## src/rtl/timer_pkg.sv

```systemverilog
// Shared definitions for the down-count interval timer: FSM state encoding
// and default data widths.
package timer_pkg;

  localparam int DEF_WIDTH  = 8;
  localparam int DEF_PWIDTH = 8;

  typedef enum logic [1:0] {
    IDLE = 2'd0,
    RUN  = 2'd1,
    DONE = 2'd2
  } state_t;

endpackage

```

## src/rtl/downcount_prescaler.sv

```systemverilog
// Prescale down counter: emits a tick on every enabled cycle where it sits at
// zero, then reloads to the captured prescale value.
module downcount_prescaler
  import timer_pkg::*;
#(
  parameter int PWIDTH = DEF_PWIDTH
) (
  input  logic              clk,
  input  logic              rst,
  input  logic              i_load,
  input  logic [PWIDTH-1:0] i_load_val,
  input  logic              i_en,
  input  logic [PWIDTH-1:0] i_reload_val,
  output logic              o_tick
);

  logic [PWIDTH-1:0] r_cnt;

  assign o_tick = i_en && (r_cnt == '0);

  always_ff @(posedge clk) begin
    if (rst) begin
      r_cnt <= '0;
    end else if (i_load) begin
      r_cnt <= i_load_val;
    end else if (i_en) begin
      if (r_cnt == '0) begin
        r_cnt <= i_reload_val;
      end else begin
        r_cnt <= r_cnt - 1'b1;
      end
    end
  end

endmodule

```

## src/rtl/downcount_timer_ctrl.sv

```systemverilog
// Programmable interval timer controller: captures config on start, counts
// down once per prescaled tick, and flags terminal count (one-shot or periodic).
module downcount_timer_ctrl
  import timer_pkg::*;
#(
  parameter int WIDTH  = DEF_WIDTH,
  parameter int PWIDTH = DEF_PWIDTH
) (
  input  logic              clk,
  input  logic              rst,
  input  logic [WIDTH-1:0]  cfg_load,
  input  logic [PWIDTH-1:0] cfg_prescale,
  input  logic              cfg_reload,
  input  logic              start,
  input  logic              hold,
  input  logic              halt,
  output logic [WIDTH-1:0]  count,
  output logic              busy,
  output logic              done,
  output logic              tc_pulse
);

  state_t            r_state;
  logic [WIDTH-1:0]  r_count;
  logic [WIDTH-1:0]  r_reload_val;
  logic [PWIDTH-1:0] r_presc_val;
  logic              r_mode;
  logic              r_busy;
  logic              r_done;
  logic              r_tc_pulse;

  state_t            w_next_state;
  logic [WIDTH-1:0]  w_next_count;
  logic              w_next_tc;
  logic              w_capture;
  logic              w_presc_en;
  logic              w_tick;

  downcount_prescaler #(
    .PWIDTH(PWIDTH)
  ) u_prescaler (
    .clk          (clk),
    .rst          (rst),
    .i_load       (w_capture),
    .i_load_val   (cfg_prescale),
    .i_en         (w_presc_en),
    .i_reload_val (r_presc_val),
    .o_tick       (w_tick)
  );

  always_comb begin
    w_next_state = r_state;
    w_next_count = r_count;
    w_next_tc    = 1'b0;
    w_capture    = 1'b0;
    w_presc_en   = 1'b0;

    case (r_state)
      IDLE, DONE: begin
        if (start) begin
          w_capture = 1'b1;
        end
      end
      RUN: begin
        w_presc_en = !hold;
        if (w_tick) begin
          if (r_count != '0) begin
            w_next_count = r_count - 1'b1;
          end else begin
            w_next_tc = 1'b1;
            if (r_mode) begin
              w_next_count = r_reload_val;
            end else begin
              w_next_state = DONE;
            end
          end
        end
      end
      default: w_next_state = IDLE;
    endcase

    if (w_capture) begin
      w_next_state = RUN;
      w_next_count = cfg_load;
    end

    // Halt beats everything, including a start and a terminal tick.
    if (halt) begin
      w_next_state = IDLE;
      w_next_count = '0;
      w_next_tc    = 1'b0;
      w_capture    = 1'b0;
      w_presc_en   = 1'b0;
    end
  end

  always_ff @(posedge clk) begin
    if (rst) begin
      r_state      <= IDLE;
      r_count      <= '0;
      r_reload_val <= '0;
      r_presc_val  <= '0;
      r_mode       <= 1'b0;
      r_busy       <= 1'b0;
      r_done       <= 1'b0;
      r_tc_pulse   <= 1'b0;
    end else begin
      r_state    <= w_next_state;
      r_count    <= w_next_count;
      r_busy     <= (w_next_state == RUN);
      r_done     <= (w_next_state == DONE);
      r_tc_pulse <= w_next_tc;
      if (w_capture) begin
        r_reload_val <= cfg_load;
        r_presc_val  <= cfg_prescale;
        r_mode       <= cfg_reload;
      end
    end
  end

  assign count    = r_count;
  assign busy     = r_busy;
  assign done     = r_done;
  assign tc_pulse = r_tc_pulse;

endmodule

```

## config.mk

```make
export PLATFORM = asap7
export DESIGN_NAME = downcount_timer_ctrl
export DESIGN_NICKNAME = d
export VERILOG_FILES = /design/src/rtl/timer_pkg.sv /design/src/rtl/downcount_prescaler.sv /design/src/rtl/downcount_timer_ctrl.sv
export SDC_FILE = /design/constraint.sdc
export NUM_CORES = 1
export LEC_CHECK = 0
export BUFFER_PORTS_ARGS = -buffer_cell BUFx2_ASAP7_75t_R
export CAP_MARGIN = 10
export CORE_MARGIN = 2
export CORE_UTILIZATION = 50
export CORNER = WC
export DETAILED_ROUTE_END_ITERATION = 12
export PLACE_DENSITY = 0.75
export SLEW_MARGIN = 5
export SYNTH_ARGS = -nofsm -noshare
export SYNTH_HDL_FRONTEND = slang
export SYNTH_SLANG_ARGS = --single-unit
```

## constraint.sdc

```tcl
# times in ps, capacitances in fF
create_clock -name clk -period 410 [get_ports clk]
set_clock_uncertainty 15 [all_clocks]
set_input_delay 41 -clock clk [delete_from_list [all_inputs] [get_ports clk]]
set_output_delay 41 -clock clk [all_outputs]
set_load 1 [all_outputs]
```

==> results of run 1 <==
-- synthesized netlist by cell type, types with 3 or more instances --
master / n / area (um^2)
NAND2x1: 21 / 1.84
AND3x1: 11 / 0.962
OR4x1: 3 / 0.306
AOI21x1: 5 / 0.583
AO21x1: 7 / 0.612
AO221x1: 6 / 0.875
AND4x2: 6 / 0.700
AND4x1: 7 / 0.714
AND2x2: 9 / 0.787
OAI21x1: 4 / 0.467
XOR2x2: 4 / 0.642
OR3x1: 3 / 0.262
OA211x2: 19 / 2.22
NOR2x1: 6 / 0.525
DFFHQNx1: 36 / 10.5
AOI211x1: 7 / 1.22
INVx1: 22 / 0.962
BUFx2: 22 / 1.60
OA21x2: 7 / 0.714
-- area by class of cell --
class	count	area share, %
sequential	36	29.3
tap	54	4.39
clock buffer	8	1.75
timing repair buffer	81	16.9
multi-input combinational	142	44.9
inverter	23	2.85
-- power by group --
part	internal, uW	leakage [uW]	switching [uW]
Sequential	87.8	0.0972	3.50
Clock	16.8	0.00849	26.7
Combinational	30.0	0.320	25.1
-- timing repair --
action | CTS | global route
setup endpoints to repair | 0 | 2
hold endpoints to repair | 22 | 2
hold buffers | 18 | 2
-- worst max-delay path, delay by kind of cell (launching register included) --
kind	cells	cell delay, ps
AND/OR/NAND/NOR	2	133
buffers and inverters	1	41
AO/OA/AOI/OAI	3	126
flip-flops	1	93
-- placed cells by master (no fill, tap or decap), types with 4 or more instances in the layout --
| master | synthesis | routed |
|---|---|---|
| AND2x2 | 9 | 9 |
| AND3x1 | 11 | 11 |
| AND4x1 | 7 | 7 |
| AND4x2 | 6 | 6 |
| AO21x1 | 7 | 7 |
| AO221x1 | 6 | 6 |
| AOI211x1 | 7 | 7 |
| AOI21x1 | 5 | 5 |
| BUFx2 | 22 | 84 |
| DFFHQNx1 | 36 | 36 |
| INVx1 | 22 | 22 |
| NAND2x1 | 21 | 21 |
| NOR2x1 | 6 | 6 |
| OA211x2 | 19 | 19 |
| OA21x2 | 7 | 7 |
| OAI21x1 | 4 | 4 |
| XOR2x2 | 4 | 4 |
-- how the worst max path moves through the flow --
| stage | startpoint | end | slack (ps) | depth (start not counted) |
|---|---|---|---|---|
| floorplan | u_prescaler.r_cnt[0]$_SDFFE_PP0P_ | count[6]$_SDFFE_PP0P_ | -35 | 6 |
| global placement | u_prescaler.r_cnt[3]$_SDFFE_PP0P_ | u_prescaler.r_cnt[5]$_SDFFE_PP0P_ | 15 | 6 |
| detailed placement | u_prescaler.r_cnt[4]$_SDFFE_PP0P_ | u_prescaler.r_cnt[5]$_SDFFE_PP0P_ | 4 | 6 |
| CTS | u_prescaler.r_cnt[4]$_SDFFE_PP0P_ | u_prescaler.r_cnt[5]$_SDFFE_PP0P_ | 2 | 6 |
| global route | u_prescaler.r_cnt[3]$_SDFFE_PP0P_ | u_prescaler.r_cnt[5]$_SDFFE_PP0P_ | -2 | 6 |
| finish | u_prescaler.r_cnt[0]$_SDFFE_PP0P_ | u_prescaler.r_cnt[5]$_SDFFE_PP0P_ | 6 | 6 |
-- per-stage QoR --
| stage | power (uW) | worst slack, ps |
|---|---|---|
| after global routing | 196 | -2.34 |
| after global placement | 147 | 15.1 |
| after detailed placement | 147 | 4.44 |
| after floorplan | 138 | -35.4 |
| final | 190 | 5.51 |
| after CTS | 190 | 1.66 |
-- metal layers --
layer	global-route usage (%)	up-vias	wire [um]	share of wire [%]
M4	1.78	23	57	9.3
M7	0	-	0	0
M1	-	926	-	-
M6	0	0	0	0
M2	12.9	1242	255	42
M3	10.4	151	276	45
M5	1.68	0	23	3.8
-- registers in the layout, indices dropped and copies added, names as in the netlist --
register	cells
r_state	1
count	8
done	1
u_prescaler.r_cnt	8
r_mode	1
r_presc_val	8
tc_pulse	1
r_reload_val	8
-- cell families (layout without fill, tap and decap cells) --
group / Yosys count / count (layout)
AO/OA/AOI/OAI: 64 / 64
XOR/XNOR: 6 / 6
buffers and inverters: 49 / 112
flip-flops: 36 / 36
AND/OR/NAND/NOR: 72 / 72
==> metrics.cfg, run 1 <==
[run_status]
status=finished, final reports clean

[clock_network]
cts_root_buffer=BUFx2
insertion_delay_ps=79
cts_buffers=5
htreeDepth=2
cts.path.max_buffers=2
cts_setup_buffers=0
path_clk_slew_ps=51
clock_sink_count=36
cts_tree=built
cts_resized=0

[finish]
multiInputGateArea_um2=16.1
final_layout_size_suffix_gt1_share_pct=49.3
syn2layout_area_growth_pct=20.8
seqCellArea_um2=10.5
final_nets=311
final_cell_area_um2=35.9
fillers=308
diodes=0
final_cell_count_no_fill=344
utilization_pct=64.6

[detailed_routing]
ant_nets=0
drt_iter0_drc=70
drc=0
drt_first_pass_iters=4
vias=2342
viasPerCell=6.81
wire_per_inst_um=1.78
finalWirelength_um=612

[placement]
place_hpwl_um=460
placed_cell_area_um2=33.8
port_buffers=32
gp_congestion=0.565
post-place-cells=316

[floorplanning]
die_area_um2=137
start_util_pct=53.5
core-area_um2=55.5
num_rows=27
die_w_um=11.7
io_pins=33
die_h_um=11.7

[global_route]
grt_max_degree=18
first_global_vias=2105
gr-total-overflow=0
grt.total_usage_pct=5.50
grt_pass1_wl_mm=1.00

[timing]
hold_viol=0
rsz0062_at_grt=yes
tightest_slew_ps=165
fmax_ghz=2.47
hold_slack_ps=6.04
finalCriticalPeriod_ps=404
fin_setup_tns_ps=0
period_share_pct=98.7
max-slew-margin-rel_pct=48.5
setup_viol=0
maxSlewViolCount=0

[critical_path]
reg2reg_depth=6
r2r_setup_slack_ps=6
cp_max_fo=5
cp-start-kind=register
critPathKind=reg2reg
end_kind=register
critPathMostFrequentCell=OA211x2
critPathSlowestCell=DFFHQNx1
crit_required_ps=479
crit_arrival_ps=473
rr_startpoint=u_prescaler.r_cnt[0]$_SDFFE_PP0P_
crit_path_max_incr_delay_ps=93
r2r-end=u_prescaler.r_cnt[5]$_SDFFE_PP0P_
path_cells=AND5x2 > AND4x2 > BUFx3 > AOI22x1 > OA211x2 > OA211x2

[yosys]
synth_ff_type=DFFHQNx1
avgSynthCellArea_um2=0.131
synth_xor_area_share_pct=3.24
ys_seq_area_share_pct=35.4
ys_ff_latch=36
synth_compound_area_share_pct=27.1
ys_warn_count=1
synth_fa_ha_area_share_pct=0
mappedNetlistArea_um2=29.7
synth_fp_nets=249
ys_types=35
ys_async_sr_fraction_pct=0
synthSimpleGateAreaFrac_pct=23.9
synth_comb_area_leader=compound AO/OA/AOI/OAI gates
syn-instance-count=227

[hold_path]
whs_path_depth=3
hold_path_class=in2reg
holdCritStartpoint=cfg_load[4]
min_to=count[4]$_SDFFE_PP0P_

[power_and_ir_drop]
leakagePower_uw=0.426
irDropWorstVdd_uv=1520
powerDensity_nw_per_um2=5310

[job]
cap_viol_max_count=0

(Power assumes the default switching activity.)
==> inputs of run 2 (changes only) <==
PLACE_DENSITY = 0.77   (was 0.75)
==> run 2 against run 1 <==
- first-iteration DRC count is 4.3% lower
- sequential power about the same
- routed wire length fell by 0.16%
- largest power group unchanged
- combinational power down 2%
- setup slack worse by 0.56 ps
- highest routed layer unchanged
- utilization fell by 1.1 points
- sequential cell count unchanged
- largest cell class unchanged
- critical path depth down 1
==> metrics.cfg, run 2 (same netlist as run 1, synthesis figures left out) <==
[detailed_routing]
finalWirelength_um=611
viasPerCell=6.91
wl_m2_um=236
drt_iter0_drc=67
m3_length_um=279
drc=0
drt_first_pass_iters=4
ant_nets=0
wire_per_inst_um=1.81
wl_m4_um=68
vias=2330

[floorplanning]
die_area_um2=137
die_w_um=11.7
io_pins=33
start_util_pct=53.5
die_h_um=11.7
num_rows=27
core-area_um2=55.5

[global_route]
grt_pass1_wl_um=998
grt.total_usage_pct=5.52
gr-total-overflow=0
first_global_vias=2143
grt_max_degree=23

[timing]
hold_viol=0
max-slew-margin-rel_pct=50.4
rsz0062_at_grt=yes
tightest_slew_ps=159
finalCriticalPeriod_ps=405
fin_setup_tns_ps=0
period_share_pct=98.8
maxSlewViolCount=0
setup_viol=0
fmax_ghz=2.47

[power_and_ir_drop]
powerDensity_nw_per_um2=5110
power.total_uw=180
leakagePower_uw=0.416
irDropWorstVdd_uv=1230

[critical_path]
r2r_setup_slack_ps=5
startpoint=u_prescaler.r_cnt[3]$_SDFFE_PP0P_
r2r-end=count[6]$_SDFFE_PP0P_
crit_end=count[6]$_SDFFE_PP0P_
reg2reg_depth=5
end_kind=register
critPathKind=reg2reg
cp_max_fo=5
crit_required_ps=451
crit_arrival_ps=446
rr_startpoint=u_prescaler.r_cnt[3]$_SDFFE_PP0P_
cp-start-kind=register

[finish]
syn2layout_area_growth_pct=18.7
utilization_pct=63.5
final_cell_count_no_fill=337
final_common_cell=BUFx2
fillers=302
final_cell_mix=BUFx2 (79), DFFHQNx1 (36), INVx1 (22)
final_nets=307
diodes=0
final_layout_size_suffix_gt1_share_pct=48.1

[run_status]
status=finished, final reports clean

[clock_network]
cts_root_buffer=BUFx2
insertion_delay_ps=76
cts_tree=built
path_clk_slew_ps=47
clock_sink_count=36
cts_buffers=5
cts.path.max_buffers=2
htreeDepth=2
cts_resized=0

[placement]
port_buffers=32
gp_congestion=0.563
post-place-cells=316
place_hpwl_um=464

[hold_path]
hold_path_class=in2reg

[job]
cap_viol_max_count=0

[run 2: final cells by class]
| class | instances | area, um^2 | share of cell area, % |
|---|---|---|---|
| repair buffers | 77 | 5.69 | 16.1 |
| flip-flops and latches | 36 | 10.5 | 29.8 |
| multi-input cells | 142 | 16.1 | 45.7 |
| inverters | 23 | 1.02 | 2.90 |
| clock buffers | 5 | 0.365 | 1.03 |
| well taps | 54 | 1.57 | 4.47 |
[run 2: through the flow]
step                hold WS [ps]  setup WS, ps  instance area, um^2
floorplan                   35.8         -35.4                 29.7
global placement            66.8          12.2                 33.7
detailed placement          67.9          7.38                 33.7
CTS                         3.19          4.28                 35.2
global route                1.04         -4.05                 35.2
finish                      4.30          4.95                 35.2
[run 2: where the power goes]
group	internal (uW)	leakage (uW)	switching, uW
clock network	9.84	0.00471	24.4
registers	87.9	0.0972	3.39
logic	29.3	0.314	24.9
[run 2: metal layers]
layer / track usage [%] / share of wire [%]
M2: 12.8 / 39
M3: 10.4 / 46
M4: 1.98 / 11
M5: 1.74 / 4.3
M6: 0 / 0
M7: 0 / 0
[run 2: worst min path at each step]
stage / start / end / slack, ps / depth (start not counted)
final: cfg_prescale[6] / u_prescaler.r_cnt[6]$_SDFFE_PP0P_ / 4 / 4
after CTS: cfg_prescale[6] / u_prescaler.r_cnt[6]$_SDFFE_PP0P_ / 3 / 4
after global placement: cfg_prescale[6] / u_prescaler.r_cnt[6]$_SDFFE_PP0P_ / 67 / 3
after floorplan: cfg_prescale[6] / u_prescaler.r_cnt[6]$_SDFFE_PP0P_ / 36 / 2
after global routing: cfg_prescale[6] / u_prescaler.r_cnt[6]$_SDFFE_PP0P_ / 1 / 4
after detailed placement: cfg_prescale[6] / u_prescaler.r_cnt[6]$_SDFFE_PP0P_ / 68 / 3
[run 2: worst max-delay path, stage by stage (launching register included)]
cell	delay, ps
DFFHQNx1	92
AND5x2	65
AND4x2	67
AND4x2	65
OA211x2	44
OA31x2	37
[run 2: repair_timing]
item                       in CTS  in global routing
hold endpoints to repair       17                  0
setup endpoints to repair       1                  1
hold buffers                   14                  0
setup buffers                   2                  0
gates cloned                    0                  0
pin swaps                       1                  1
==> inputs of run 3 (changes only) <==
CTS_BUF_LIST = BUFx8_ASAP7_75t_R   (was unset)
==> run 3 against run 2 <==
- first-iteration DRC count is 21% higher
- routed wire length is 0.98% lower
- sequential power is 0.9% higher
- critical path depth is 1 higher
- clock power is 70% higher
- final area is 1.4% lower
- worst hold slack worse by 3.9 ps
- setup slack better by 3.1 ps
- global-route usage is 0.066 points lower
- critical endpoint is now u_prescaler.r_cnt[5]$_SDFFE_PP0P_
- highest routed layer unchanged
==> metrics.cfg, run 3 (same netlist as run 1, synthesis figures left out) <==
[run_status]
status=finished, final reports clean

[clock_network]
cts_buffers=5
cts_resized=0
path_clk_slew_ps=21
cts_tree=built
cts_setup_buffers=0
cts_root_buffer=BUFx8
cts.path.max_buffers=2
htreeDepth=2
insertion_delay_ps=66
clock_sink_count=36

[timing]
finalCriticalPeriod_ps=402
max-slew-margin-rel_pct=49.9
hold_viol=0
fmax_ghz=2.49
tightest_slew_ps=160
maxSlewViolCount=0
period_share_pct=98.0
fin_setup_tns_ps=0
setup_viol=0
rsz0062_at_grt=no
finalWorstSetupSlack_ps=8.10

[placement]
placed_cell_area_um2=33.7
port_buffers=32
post-place-cells=316
gp_congestion=0.563
dpl_worst_slack_ps=7.38
place_hpwl_um=464

[global_route]
first_global_vias=2071
grt_max_degree=23
grt.total_usage_pct=5.46
gr-total-overflow=0
grt_pass1_wl_um=982

[detailed_routing]
drt_iter0_drc=81
wl_m2_um=250
drc=0
m3_length_um=271
drt_first_pass_iters=2
wl_m4_um=60
ant_nets=0
finalWirelength_um=605
vias=2274
wire_per_inst_um=1.87
viasPerCell=7.04

[critical_path]
end_kind=register
cp_max_fo=5
crit_required_ps=456
path_cells=AND5x2 > AND4x2 > BUFx2 > AOI22x1 > OA211x2 > OA211x2
path_buf_inv=1
critPathMostFrequentCell=OA211x2
reg2reg_depth=6
rr_startpoint=u_prescaler.r_cnt[3]$_SDFFE_PP0P_
r2r_setup_slack_ps=8
cp-start-kind=register
path_delay_family=simple AND/OR/NAND/NOR gates
r2r-end=u_prescaler.r_cnt[5]$_SDFFE_PP0P_
critPathKind=reg2reg
critPathSlowestCell=DFFHQNx1
crit_arrival_ps=448
crit_path_max_incr_delay_ps=83

[floorplanning]
die_w_um=11.7
die_h_um=11.7
num_rows=27
core-area_um2=55.5
io_pins=33
start_util_pct=53.5
die_area_um2=137

[finish]
diodes=0
syn2layout_area_growth_pct=16.9
final_layout_size_suffix_gt1_share_pct=45.4
fillers=304
final_common_cell=BUFx2
final_cell_count_no_fill=323
final_nets=293
final_cell_area_um2=34.7
utilization_pct=62.5
final_cell_mix=BUFx2 (60), DFFHQNx1 (36), INVx1 (22)

[hold_path]
holdCritStartpoint=cfg_prescale[4]
whs_path_depth=3
hold_path_class=in2reg
min_to=r_presc_val[4]$_SDFFE_PP0P_

[power_and_ir_drop]
irDropWorstVdd_uv=1920
leakagePower_uw=0.412
powerDensity_nw_per_um2=5870

[job]
cap_viol_max_count=0

## run 3: cell types whose count changed in the layout (fill, tap and decap cells not counted)
cell / before / now
BUFx8: 0 / 5
BUFx2: 79 / 60
## run 3: layout make-up
type | count | area, um^2 | area share (%)
sequential | 36 | 10.5 | 30.2
timing repair buffer | 63 | 4.67 | 13.4
multi-input combinational | 142 | 16.1 | 46.3
inverter | 23 | 1.02 | 2.94
tap | 54 | 1.57 | 4.54
clock buffer | 5 | 0.875 | 2.52
## run 3: layer usage
layer / up-vias / share of wire, % / GRT usage (%)
M1: 887 / - / -
M2: 1196 / 41 / 12.8
M3: 163 / 45 / 10.1
M4: 28 / 9.9 / 1.96
M5: 0 / 3.8 / 1.74
M6: 0 / 0 / 0
M7: - / 0 / 0
## run 3: worst reg2reg max path, delay by kind of cell, from the launching register on
family	cells	stage delay, ps
simple gates	2	133
flops	1	83
compound gates	3	124
buf+inv	1	42
## run 3: power breakdown
part,internal [uW],switching [uW]
Sequential,88.7,3.41
Clock,32.5,25.9
Combinational,28.2,24.6
## run 3: worst max-delay path by stage
stage	startpoint	slack (ps)	cells after the start	to
after detailed placement	u_prescaler.r_cnt[3]$_SDFFE_PP0P_	7	5	count[6]$_SDFFE_PP0P_
final	u_prescaler.r_cnt[3]$_SDFFE_PP0P_	8	6	u_prescaler.r_cnt[5]$_SDFFE_PP0P_
after floorplan	u_prescaler.r_cnt[0]$_SDFFE_PP0P_	-35	6	count[6]$_SDFFE_PP0P_
after global routing	u_prescaler.r_cnt[4]$_SDFFE_PP0P_	0.8	5	count[6]$_SDFFE_PP0P_
after global placement	u_prescaler.r_cnt[3]$_SDFFE_PP0P_	12	5	count[6]$_SDFFE_PP0P_
after CTS	u_prescaler.r_cnt[3]$_SDFFE_PP0P_	8	6	u_prescaler.r_cnt[5]$_SDFFE_PP0P_
## run 3: per-stage QoR
stage / hold WS (ps) / power, uW
final: 0.433 / 204
after global routing: 1.76 / 210
after CTS: 0.226 / 203
after detailed placement: 67.9 / 147
after global placement: 66.8 / 147
after floorplan: 35.8 / 138
## run 3: what timing repair did
item / 4_1_cts / 5_1_grt
hold endpoints to repair: 2 / 0
setup endpoints to repair: 0 / 0
hold buffers: 2 / 0
